[src/rtl/commit_sequencer_pkg.sv]
// lc3b_types: opcode/register types, commit FSM states and the opcode
// classification shared by the commit sequencer.
package lc3b_types;

  typedef enum logic [3:0] {
    op_br   = 4'b0000,
    op_add  = 4'b0001,
    op_ldb  = 4'b0010,
    op_stb  = 4'b0011,
    op_jsr  = 4'b0100,
    op_and  = 4'b0101,
    op_ldr  = 4'b0110,
    op_str  = 4'b0111,
    op_rti  = 4'b1000,
    op_not  = 4'b1001,
    op_ldi  = 4'b1010,
    op_sti  = 4'b1011,
    op_jmp  = 4'b1100,
    op_shf  = 4'b1101,
    op_lea  = 4'b1110,
    op_trap = 4'b1111
  } lc3b_opcode;

  typedef logic [2:0] lc3b_reg;

  typedef enum logic [1:0] {
    S_IDLE,
    S_STORE,
    S_FLUSH
  } commit_state_t;

  typedef enum logic [1:0] {
    CLS_REG,
    CLS_STORE,
    CLS_BRANCH,
    CLS_NONE
  } commit_class_t;

  // JSR/TRAP write R7; RTI and STI retire with no architectural side effect here.
  function automatic commit_class_t classify(input lc3b_opcode op);
    case (op)
      op_add, op_and, op_not, op_shf, op_lea,
      op_ldb, op_ldr, op_ldi, op_jsr, op_trap: classify = CLS_REG;
      op_stb, op_str:                          classify = CLS_STORE;
      op_br, op_jmp:                           classify = CLS_BRANCH;
      default:                                 classify = CLS_NONE;
    endcase
  endfunction

endpackage

[src/rtl/commit_sequencer.sv]
// ROB-head commit sequencer: regfile writeback, store handshake with L1 and
// mispredict flush. Optional retired-instruction counter via COMMIT_COUNT_EN.
module commit_sequencer
  import lc3b_types::*;
#(
  parameter int data_width = 16,
  parameter int tag_width  = 3
) (
  input  logic                  clk,
  input  logic                  rst_n,
  input  logic                  head_valid,
  input  logic                  head_ready,
  input  lc3b_opcode            head_opcode,
  input  lc3b_reg               head_dest,
  input  logic [data_width-1:0] head_value,
  input  logic [data_width-1:0] head_addr,
  input  logic                  head_mispredict,
  input  logic                  dmem_resp,
  output lc3b_reg               dest_a,
  output logic [data_width-1:0] value_out,
  output logic                  ld_regfile_value,
  output logic                  ld_regfile_busy,
  output logic                  dmem_write,
  output logic [data_width-1:0] dmem_address,
  output logic [data_width-1:0] dmem_wdata,
  output logic                  RE_out,
  output logic                  flush,
  output logic [15:0]           commit_count
);

  if (tag_width < 1) begin : g_tag_width_invalid
    $error("tag_width must be at least 1");
  end

  commit_state_t state;
  commit_class_t head_class;
  logic          head_go;

  assign head_class = classify(head_opcode);
  assign head_go    = head_valid && head_ready;

  // Commit strobes are suppressed while reset is asserted so an abandoned
  // store cannot dequeue on a late dmem_resp.
  always_comb begin
    ld_regfile_value = 1'b0;
    ld_regfile_busy  = 1'b0;
    RE_out           = 1'b0;
    dest_a           = '0;
    value_out        = '0;
    if (rst_n) begin
      case (state)
        S_IDLE: begin
          if (head_go) begin
            case (head_class)
              CLS_REG: begin
                ld_regfile_value = 1'b1;
                ld_regfile_busy  = 1'b1;
                RE_out           = 1'b1;
                dest_a           = head_dest;
                value_out        = head_value;
              end
              CLS_BRANCH, CLS_NONE: RE_out = 1'b1;
              default: ;
            endcase
          end
        end
        S_STORE: RE_out = dmem_resp;
        default: ;
      endcase
    end
  end

  always_ff @(posedge clk) begin
    if (!rst_n) begin
      state        <= S_IDLE;
      dmem_address <= '0;
      dmem_wdata   <= '0;
    end else begin
      case (state)
        S_IDLE: begin
          if (head_go) begin
            if (head_class == CLS_STORE) begin
              dmem_address <= head_addr;
              dmem_wdata   <= head_value;
              state        <= S_STORE;
            end else if (head_class == CLS_BRANCH && head_mispredict) begin
              state <= S_FLUSH;
            end
          end
        end
        S_STORE: if (dmem_resp) state <= S_IDLE;
        default: state <= S_IDLE;
      endcase
    end
  end

  assign dmem_write = (state == S_STORE);
  assign flush      = (state == S_FLUSH);

`ifdef COMMIT_COUNT_EN
  logic [15:0] count_q;

  always_ff @(posedge clk) begin
    if (!rst_n)      count_q <= '0;
    else if (RE_out) count_q <= count_q + 16'd1;
  end

  assign commit_count = count_q;
`else
  assign commit_count = '0;
`endif

endmodule

[config.mk]
export PLATFORM = ihp-sg13g2
export DESIGN_NAME = commit_sequencer
export DESIGN_NICKNAME = d
export VERILOG_FILES = /design/src/rtl/commit_sequencer_pkg.sv /design/src/rtl/commit_sequencer.sv
export SDC_FILE = /design/constraint.sdc
export NUM_CORES = 1
export LEC_CHECK = 0
export BUFFER_PORTS_ARGS = -buffer_cell sg13g2_buf_2
export CORE_MARGIN = 35
export CORE_UTILIZATION = 51
export DETAILED_ROUTE_END_ITERATION = 10
export HOLD_SLACK_MARGIN = 0.12
export PLACE_DENSITY_LB_ADDON = 0.25
export SLEW_MARGIN = 20
export SYNTH_ARGS = -nofsm -noshare
export SYNTH_HDL_FRONTEND = slang
export SYNTH_SLANG_ARGS = --single-unit
[constraint.sdc]
create_clock -name clk -period 3.7 [get_ports clk]
set_clock_uncertainty 0.1 [all_clocks]
set_input_delay 0.925 -clock clk [delete_from_list [all_inputs] [get_ports clk]]
set_output_delay 0.925 -clock clk [all_outputs]
set_load 0.05 [all_outputs]
-- After elaboration in Yosys (flattened, before gate mapping)
Memories as Yosys holds them, arrays and structs flattened.
Cells that the tools add are included.
- logic and storage cells: 40
- output and inout bits: 72
- input port bits: 45
- bits in read-only memories: 32
- flip-flop bits (word level): 34
- memories kept: 1
- memories (memory ; words ; width ; rd ports ; clocked after Yosys merged registers in ; write ports ; line ; source):
    (name not given) ; 16 ; 2 ; 1 ; 0 ; 0 ; commit_sequencer_pkg.sv:41 ; case (op)
- mux-type cells: 21
- reductions and logical operators: 7
- equal/unequal tests: 8
- operators with widths (cell ; count):
    16-bit 2-to-1 mux ; 4
    3-bit 2-to-1 mux ; 4
    2-bit 2-to-1 mux ; 4
    1-bit 2-to-1 mux ; 7
    2-bit == test (second input constant) ; 3
    3-bit AND reduction ; 2
    2-bit by 1-bit == test with 1-bit output (second input constant) ; 2
    2-bit zero test ; 2
    2-bit != test (second input constant) ; 2
    2-bit case mux with 2 select lines ; 1
    3-bit != test (second input constant) ; 1
    3-bit OR reduction ; 1
    1-bit logical AND ; 2
    1-bit case mux with 2 select lines ; 1

-- Depth between registers and ports, before layout
Gate-level depths: netlist (run 1).
An unclocked memory read counts as a cell.
- depth in word-level cells: 7
- gate-level depth with buffers: 5
- depth with buffers taken out: 3

-- Worst setup path before layout (run 1)
No wires, ideal clock.
- path type: in2out
- from: input head_ready
- to: output ld_regfile_value
- stages on the path: 5
- arrival: 2137 ps
- path buffers: 2
- slack: 538 ps
- data required time: 2675 ps
- path through: and2_1 > nand3_1 > buf_1 > nor3_1 > buf_1
- word-level cells in the longest chain between the ends: 4
- RTL lines (what ; line ; source):
    start, declared ; commit_sequencer.sv:12 ; input logic head_ready,
    1-bit logical AND ; commit_sequencer.sv:40 ; assign head_go = head_valid && head_ready;
    1-bit 2-to-1 mux (3 in a row) ; - ;
    end, declared ; commit_sequencer.sv:21 ; output logic ld_regfile_value,
Every way passes these cells.

-- Final worst setup path (run 1)
- from: input head_opcode[3]
- to: output value_out[0]
- word-level cells in the longest chain between the ends: 6
- RTL lines (what ; line ; source):
    start, declared ; commit_sequencer.sv:13 ; input lc3b_opcode head_opcode,
    memory read 16 x 2 bit ; - ;
    2-bit zero test ; commit_sequencer.sv:54 ; case (head_class)
    16-bit 2-to-1 mux ; commit_sequencer.sv:54 ;
    16-bit 2-to-1 mux ; commit_sequencer.sv:53 ; if (head_go) begin
    16-bit 2-to-1 mux ; commit_sequencer.sv:51 ; case (state)
    16-bit 2-to-1 mux ; commit_sequencer.sv:50 ; if (rst_n) begin
    end, declared ; commit_sequencer.sv:20 ; output logic [data_width-1:0] value_out,
Every way passes these cells.

==> run metrics, run 1 <==
vias post-DR=1850; setup_tns=0 ns; area of the multi-input gates=1570 µm²; Initial Util=0.547; Final Cycle Share=0.860; unrepaired setup endpoints after global routing=false; Compound-Gate Fraction of Synth Area=0.00989; Routed Antenna Nets=0; flop and latch count out of synthesis=34; crit path kind=input pin to primary output; total CTS buffers=9; worst-margin pin slew=0.447 ns; Well Taps=0; Slew headroom=0.822; Power per Cell Area=160 nW/µm²; die area=24000 µm²; Post-CTS Repair Setup Buffers=0; first-pass GRT wire length=15500 µm; post-synth cell types=23; Seq/Total Area, Yosys=0.454; cell area after synthesis=3670 µm²; hold path endpoint=dmem_wdata[9]$_SDFFE_PN0P_; root buffer cell=buf_4; largest cells by area after synthesis=dfrbpq_1 (45%), mux2_1 (15%), and2_1 (12%); DRC=0; r2r worst-path depth=4; Post-Synthesis Cells=228; CP Launch Type=input pin; Leakage=134 nW; synth warn=1; P&R area growth vs syn=34.6%; status=finished, final reports clean; largest net degree at the start of global routing=9; Slew Limit Fails=0; syn avg cell area=16.1 µm²; max-fanout violation count=0; Reg-to-Reg End=dmem_address[5]$_SDFFE_PN0P_; CP arrival=2.16 ns; vias per inst=4.89; Achievable Freq=314 MHz; dpl hpwl=9340 µm; final hold vios=0; vias in the first global route=2033; fillers=341; num ports=117; Nets=419; Clock Latency Late Sink=0.21 ns; antenna diode count=0; CP required=2.67 ns; CTS tree=built; storage element area=1670 µm²; Crit. End Element=primary output; Final Core Density=0.736; crit path time final=3.18 ns; CP Depth=7; largest fanout on the critical path=8; Core Region=6710 µm²; total grt overflow=0; Reg2Reg Setup Slack=2.07 ns; GRT Total Usage=0.0605; Hold Crit Class=flop to flop; Pre-antenna DRT Iters=4; Peak VDD IR=1.43 mV; Critical Path Max Stage Delay=0.24 ns; port bufs=100; clock net sink count=34; total of max-cap violations=0; clock tree buffer depth=2; main combinational cell family by area after synthesis=simple AND/OR/NAND/NOR gates; CP max-delay cell=nand3_1; cell family with most CP delay=buffers and inverters; setup violators final=0; routed wire length=10700 µm; largest area contributor in the netlist=dfrbpq_1; initial DRC count=125; Simple-Gate Fraction of Synth Area=0.251; proportion of synthesized area in mux cells=0.164; xor/xnor share of the synthesized area=0.00396; post-cts sizing count=0; Critical path buffers and inverters=4; clock-pin slew on the worst setup and hold paths=0.04 ns; drt wl/cell=28.4 µm; CTS Hold Buffers Added=0; H-tree levels=3; initial antenna violation count=0; GPL Wtd Cong=0.580; Yosys top cell area share=0.454; die extent in x=155 µm; share of layout cells above drive strength 1=0.296; Die Height=155 µm; hold_sp=dmem_wdata[9]$_SDFFE_PN0P_; num rows=21; hold path cells=2; R2R Path Start=state[0]$_SDFFE_PN0P_; cells along the critical path=buf_2 -> nand3b_1 -> nand3_1 -> buf_1 -> buf_1 -> nor4_1 -> buf_2
-- registers in the layout, summed over array words and instances (netlist names) --
register	count
dmem_address	16
dmem_wdata	16
state	2
-- layout make-up --
type / count / share of cell area
Clock buffer: 9 / 0.0265
Clock inverter: 6 / 0.00661
Inverter: 22 / 0.0242
Multi-Input combinational cell: 137 / 0.319
Sequential cell: 34 / 0.337
Tie cell: 50 / 0.0735
Timing Repair Buffer: 120 / 0.213
-- Yosys cell counts, drive strengths merged --
library cell	count
buf	33
o21ai	1
nor4	20
inv	22
nor2	17
tiehi	1
or2	1
nor3	2
mux2	33
a21oi	3
dfrbpq	34
nor2b	2
tielo	1
xnor2	1
nand2	3
nand3b	3
and2	49
nand4	1
nand3	1
-- kinds of logic (layout without fill, tap and decap cells) --
logic type             Yosys count  in the layout
AO/OA/AOI/OAI                    4              4
other                            2             50
AND/OR/NAND/NOR                 99             99
multiplexers                    33             33
buffers and inverters           55            157
flip-flops                      34             34
XOR/XNOR                         1              1
-- report_power, final --
part / internal (mW) / switching, mW / total [mW]
registers: 0.502 / 0.00145 / 0.503
logic: 0.0324 / 0.0700 / 0.102
clock network: 0.0939 / 0.0888 / 0.183
total: 0.628 / 0.160 / 0.789
-- layer usage --
| layer | share of wire | wire, µm | global-route usage |
|---|---|---|---|
| Metal5 | 0 | 0 | 0 |
| Metal4 | 0.020 | 217 | 0 |
| Metal3 | 0.48 | 5100 | 0.103 |
| Metal2 | 0.50 | 5410 | 0.142 |
-- cells in the final DEF (no fill, tap or decap), types with 9 or more instances in the layout --
cell type	count
dfrbpq_1	34
mux2_1	31
tielo	16
nor4_1	19
buf_2	100
inv_1	28
buf_1	20
and2_1	49
tiehi	34
nor2_1	17
buf_4	9
-- worst register-to-register path: cells and delay by family, from the launching register on --
kind | cells | stage delay, ns
buffers and inverters | 2 | 0.55
muxes | 1 | 0.22
DFF | 1 | 0.22
and+or+nand+nor | 1 | 0.42
-- through the flow --
stage	power [mW]	std cells	worst slack (ns)	instance area, µm²	hold WS, ns
after detailed placement	0.609	363	0.555	4780	0.271
after floorplan	0.580	276	0.538	4020	0.257
after global placement	0.607	363	0.707	4780	0.270
after CTS	0.793	378	0.552	4940	0.286
final	0.789	378	0.518	4940	0.281
after global routing	0.819	378	0.443	4940	0.298
-- how the worst max path moves through the flow --
stage	start	slack, ns	endpoint
floorplan	head_ready	0.54	ld_regfile_value
global placement	head_opcode[3]	0.71	value_out[0]
detailed placement	head_opcode[3]	0.55	value_out[0]
CTS	head_opcode[3]	0.55	value_out[0]
global route	head_opcode[3]	0.44	value_out[0]
finish	head_opcode[3]	0.52	value_out[0]
Power figures use the tool's default switching activity.
==> run 2: changes to the inputs <==
- CORE_UTILIZATION: 51 -> 47
- clock period: 3.7 -> 3.65 ns (I/O delays scaled with it)
==> run 2 against run 1 <==
Against the previous run:
- wire length shrank 3.9%
- register-to-register slack gained 0.12 ns
- final area is the same
- global-route usage shrank 0.46 points
- utilization shrank 6.0 points
- sequential cell count is the same
- die area grew 4.6%
- clock-buffer cell count is the same
- critical path type unchanged
- highest routed layer unchanged
- critical path depth shrank 1
- first-iteration DRC count shrank 31%
- largest cell class unchanged
- non-clock buffer count is the same
==> run metrics, run 2 (same netlist as run 1, synthesis figures left out) <==
CTS Hold Buffers Added=0 (unchanged); R2R Path Start=state[0]$_SDFFE_PN0P_; fin worst setup slack=0.718 ns (+0.200 ns); switching share of power=0.198 (-0.00513); Slew headroom=0.869 (+0.0466); Place WS=0.724 ns (+0.169 ns); worst-margin pin slew=0.330 ns (-0.117 ns); Final Core Density=0.676 (-0.0604); post-route cell area=4940 µm² (unchanged); CP required=2.64 ns (-0.03 ns); cells along the critical path=buf_2 -> nand3b_1 -> nand3_1 -> buf_1 -> nor4_1 -> buf_2; CTS tree=built; clock net sink count=34 (unchanged); hold path cells=2 (unchanged); root buffer cell=buf_4; CP Depth=6 (-1); hold_sp=dmem_address[5]$_SDFFE_PN0P_; num ports=117 (unchanged); H-tree levels=3 (unchanged); Crit. End Element=primary output; unrepaired setup endpoints after global routing=false; cell mode on critical path=buf_2; Die Height=158 µm (+2.3%); Routed Antenna Nets=0 (unchanged); Pre-antenna DRT Iters=4 (unchanged); Tot Pwr=794 µW (+0.71%); total CTS buffers=9 (unchanged); Slew Limit Fails=0 (unchanged); CP max-delay cell=nand3_1; hold path endpoint=dmem_address[5]$_SDFFE_PN0P_; Core Region=7300 µm² (+8.9%); biggest regs=dmem_address x16, dmem_wdata x16, state x2; die area=25100 µm² (+4.6%); num rows=22 (+4.8%); vias per inst=4.68 (-4.4%); sequential share of power=0.643 (+0.005); Final Cycle Share=0.803; status=finished, final reports clean; most common cell after layout, fill and taps aside=buf_2; Nets=419 (unchanged); Reg-to-Reg End=dmem_address[10]$_SDFFE_PN0P_; Critical Path Max Stage Delay=0.26 ns (+0.02 ns); Initial Util=0.502 (-0.0448); GPL Wtd Cong=0.584 (+0.67%); drt wl/cell=27.3 µm (-3.9%); antenna diode count=0 (unchanged); setup violators final=0 (unchanged); P&R area growth vs syn=34.6% (unchanged); clock tree buffer depth=2 (unchanged); CP Launch Type=input pin; setup_tns=0 ns (unchanged); Peak VDD IR=1.17 mV (-18%); P_int=637 µW (+1.4%); Power per Cell Area=161 nW/µm² (+0.71%); initial antenna violation count=0 (unchanged); commonest non-fill, non-tap cells in the layout=buf_2 (100), and2_1 (49), dfrbpq_1 (34), tiehi (34), mux2_1 (31); Achievable Freq=341 MHz; total grt overflow=0 (unchanged); routed wire length=10300 µm (-3.9%); largest net degree at the start of global routing=9 (unchanged); DRC=0 (unchanged); GRT Total Usage=0.0559 (-0.00459); initial DRC count=86 (-31%); vias post-DR=1768 (-4.4%); Area after DPL=4780 µm² (unchanged); clock-pin slew on the worst setup and hold paths=0.04 ns (about the same); max-fanout violation count=0 (unchanged); cell family with most CP delay=simple AND/OR/NAND/NOR gates; Reg2Reg Setup Slack=2.19 ns (+0.12 ns); port bufs=100 (unchanged); post-cts sizing count=0 (unchanged); largest fanout on the critical path=8 (unchanged); die extent in x=158 µm (+2.3%); Hold Crit Class=flop to flop; dpl hpwl=8940 µm (-4.3%); fillers=391 (+15%); crit path time final=2.93 ns; Clock Power Share=0.229 (-0.003); Clock Latency Late Sink=0.22 ns (about the same); first-pass GRT wire length=14400 µm (-6.6%); r2r worst-path depth=4 (unchanged); CP arrival=1.92 ns (-0.24 ns); Leakage=171 nW (+28%); Post-CTS Repair Setup Buffers=0 (unchanged); final hold vios=0 (unchanged); crit path kind=input pin to primary output; Psw=157 µW (-1.8%); Well Taps=0 (unchanged); Comb pwr share=0.129 (about the same); share of layout cells above drive strength 1=0.296 (unchanged); vias in the first global route=1878 (-7.6%); total of max-cap violations=0 (unchanged); Critical path buffers and inverters=3 (-1)
run 2: cell counts in the layout (fill, tap and decap cells not counted):
No cell type changed its count.
run 2: worst min-delay path: cells and delay by family, from the launching register on:
| kind | cells | cell delay (ns) |
|---|---|---|
| flip-flops | 1 | 0.18 |
| multiplexers | 1 | 0.10 |
| AND/OR/NAND/NOR | 1 | 0.07 |
run 2: power groups by stage:
stage	Combinational (mW)	Sequential, mW	Clock [mW]
after floorplan	0.0654	0.523	0
after global routing	0.111	0.510	0.205
final	0.102	0.510	0.182
after CTS	0.101	0.510	0.188
after detailed placement	0.100	0.516	0
after global placement	0.0987	0.516	0
run 2: how the worst max path moves through the flow:
stage,start,to,slack [ns]
floorplan,head_ready,ld_regfile_value,0.51
global placement,head_opcode[3],value_out[4],0.77
detailed placement,head_opcode[3],value_out[12],0.72
CTS,head_opcode[3],value_out[12],0.72
global route,head_opcode[3],value_out[12],0.63
finish,head_opcode[3],value_out[12],0.72
run 2: cell type report:
class	instances	area [µm²]	share of cell area
clock buffer	9	131	0.0265
timing repair buffer	120	1050	0.213
multi-input combinational	137	1570	0.319
clock inverter	6	32.7	0.00661
sequential	34	1670	0.337
tie	50	363	0.0735
inverter	22	120	0.0242
run 2: routing by layer:
metal   part of all wire  wire length (µm)  track usage
Metal5                 0                 0            0
Metal4            0.0086                89            0
Metal3              0.46              4770       0.0939
Metal2              0.53              5450        0.134
run 2: through the flow:
stage / instances / hold slack (ns)
4_1_cts: 378 / 0.284
6_report: 378 / 0.282
3_3_place_gp: 363 / 0.271
3_5_place_dp: 363 / 0.271
5_1_grt: 378 / 0.288
2_1_floorplan: 276 / 0.257
==> run 3: changes to the inputs <==
- ABC_AREA: default -> 1
- CORE_UTILIZATION: 47 -> 43
- clock period: 3.65 -> 2.5 ns (I/O delays scaled with it)
==> run 3 against run 2 <==
Against the previous run:
- power grew 49%
- sequential cell count is the same
- clock power grew 49%
- first-iteration DRC count grew 10%
- cell count grew 2.1%
- clock-buffer cell count is the same
- via count shrank 0.79%
- area after synthesis is essentially flat
==> run metrics, run 3 <==
DRC=0 (unchanged); Metal3 wire len=4860 µm (+1.9%); clock net sink count=34 (unchanged); Slew headroom=0.899 (+0.0308); flop and latch count out of synthesis=34 (unchanged); P&R area growth vs syn=33.3%; total of max-cap violations=0 (unchanged); Post-CTS Repair Setup Buffers=0 (unchanged); Power per Cell Area=241 nW/µm² (+50%); Crit. End Element=primary output; vias post-DR=1754 (-0.79%); port bufs=100 (unchanged); CTS tree=built; status=finished, final reports clean; CP arrival=1.57 ns (-0.35 ns); Final Cycle Share=0.919; Post-synth top flop=dfrbpq_1; Pre-antenna DRT Iters=4 (unchanged); proportion of synthesized area in mux cells=0 (-0.164); synth warn=1 (unchanged); worst-margin pin slew=0.252 ns (-0.0773 ns); vias in the first global route=1916 (+2.0%); fin worst setup slack=0.202 ns (-0.515 ns); Final Core Density=0.611 (-0.0649); Reg2Reg Setup Slack=1.13 ns (-1.06 ns); DRT Metal2 WL=5390 µm (-1.1%); largest area contributor in the netlist=dfrbpq_1; post-cts sizing count=0 (unchanged); Post-Synthesis Cells=234 (+2.6%); Core Region=8010 µm² (+9.7%); syn avg cell area=15.7 µm² (-2.5%); count leader, synth=nor2_1; Well Taps=0 (unchanged); CP Launch Type=input pin; cells along the critical path=buf_2 -> nand2_1 -> nor2_2 -> nor2_2 -> nand3_1 -> buf_1 -> nor3_1 -> buf_2; die area=26400 µm² (+5.2%); main combinational cell family by area after synthesis=simple AND/OR/NAND/NOR gates; dpl hpwl=9000 µm (+0.64%); biggest regs=dmem_address x16, dmem_wdata x16, state x2; unrepaired setup endpoints after global routing=false; commonest non-fill, non-tap cells in the layout=buf_2 (101), nor2_1 (40), dfrbpq_1 (34), tiehi (34), nor2_2 (33); Die Height=162 µm (+2.6%); Compound-Gate Fraction of Synth Area=0.00494 (-0.00495); CTS Hold Buffers Added=0 (unchanged); drt wl/cell=26.6 µm (-2.5%); Initial Util=0.458 (-0.0439); clock tree buffer depth=2 (unchanged); Metal4 WL post-DR=12 µm (-87%); Critical path buffers and inverters=3 (unchanged); max-fanout violation count=0 (unchanged); GRT Total Usage=0.0521 (-0.00378); Seq/Total Area, Yosys=0.454 (about the same); Simple-Gate Fraction of Synth Area=0.400 (+0.149); GPL Wtd Cong=0.590 (+1.1%); post-synth cell types=21 (-8.7%); Tot Pwr=1.18 mW (+49%); cell family with most CP delay=simple AND/OR/NAND/NOR gates; CP required=1.77 ns (-0.87 ns); Nets=427 (+1.9%); total grt overflow=0 (unchanged); root buffer cell=buf_4; vias per inst=4.54 (-2.8%); clock-pin slew on the worst setup and hold paths=0.04 ns (about the same); CP max-delay cell=buf_1; setup violators final=0 (unchanged); Peak VDD IR=3.84 mV (+230%); cell area after synthesis=3670 µm² (about the same); routed wire length=10300 µm (-0.45%); fillers=473 (+21%); Cells after DPL=371 (+2.2%); antenna diode count=0 (unchanged); initial antenna violation count=0 (unchanged); H-tree levels=3 (unchanged); largest fanout on the critical path=8 (unchanged); share of layout cells above drive strength 1=0.461 (+0.165); crit path kind=input pin to primary output; crit path time final=2.30 ns; Leakage=215 nW (+26%); Place WS=0.197 ns (-0.527 ns); Routed Antenna Nets=0 (unchanged); Synth top cells by count=nor2_1 (40), dfrbpq_1 (34), nor2_2 (33); final hold vios=0 (unchanged); largest cells by area after synthesis=dfrbpq_1 (45%), nor3_2 (14%), nor2_2 (9.8%); Finished Layout Cells=386 (+2.1%); total CTS buffers=9 (unchanged); xor/xnor share of the synthesized area=0.00395 (about the same); Yosys top cell area share=0.454 (about the same); num rows=23 (+4.5%); die extent in x=162 µm (+2.6%); num ports=117 (unchanged); most common cell after layout, fill and taps aside=buf_2; Hold Crit Class=flop to flop; Clock Latency Late Sink=0.22 ns (about the same); Critical Path Max Stage Delay=0.21 ns (-0.05 ns); largest net degree at the start of global routing=9 (unchanged); Slew Limit Fails=0 (unchanged); initial DRC count=95 (+10%); first-pass GRT wire length=14500 µm (+0.50%); setup_tns=0 ns (unchanged); Achievable Freq=435 MHz
## run 3: layer usage
metal,GRT usage,vias up,part of all wire
Metal5,0,-,0
Metal4,0,0,0.0012
Metal3,0.0881,2,0.47
Metal2,0.124,761,0.53
Metal1,-,991,-
## run 3: final cells by class
class / count / area (µm²) / share of cell area
flip-flops and latches: 34 / 1670 / 0.340
multi-input cells: 142 / 1500 / 0.307
repair buffers: 119 / 1050 / 0.214
tie cells: 50 / 363 / 0.0741
inverters: 26 / 156 / 0.0319
clock buffers: 9 / 131 / 0.0267
clock inverters: 6 / 32.7 / 0.00667
## run 3: stage by stage
step	hold slack, ns	cell area, µm²
2_1_floorplan	0.262	4020
3_3_place_gp	0.199	4730
3_5_place_dp	0.202	4730
4_1_cts	0.214	4900
5_1_grt	0.237	4900
6_report	0.212	4900
## run 3: logic make-up (layout without fill, tap and decap cells)
group / Yosys count / count (layout)
AO/OA/AOI/OAI: 2 / 2
buffers and inverters: 56 / 160
other: 2 / 50
flip-flops: 34 / 34
AND/OR/NAND/NOR: 139 / 139
XOR/XNOR: 1 / 1
## run 3: report_power, final
group | internal [mW] | total, mW | switching, mW
registers | 0.748 | 0.752 | 0.00325
logic | 0.0434 | 0.157 | 0.114
clock network | 0.139 | 0.271 | 0.132
## run 3: worst paths after layout
path | from | to | depth (start not counted)
hold reg to reg | dmem_wdata[15]$_SDFFE_PN0P_ | dmem_wdata[15]$_SDFFE_PN0P_ | 2
setup / recovery | head_opcode[1] | value_out[6] | 8
setup reg to reg | state[1]$_SDFFE_PN0P_ | dmem_address[14]$_SDFFE_PN0P_ | 8
hold / removal | dmem_wdata[15]$_SDFFE_PN0P_ | dmem_wdata[15]$_SDFFE_PN0P_ | 2
## run 3: worst register-to-register path: cells and delay by family (launching register included)
kind	cells	stage delay, ns
simple gates	5	0.47
buf+inv	3	0.46
flops	1	0.21
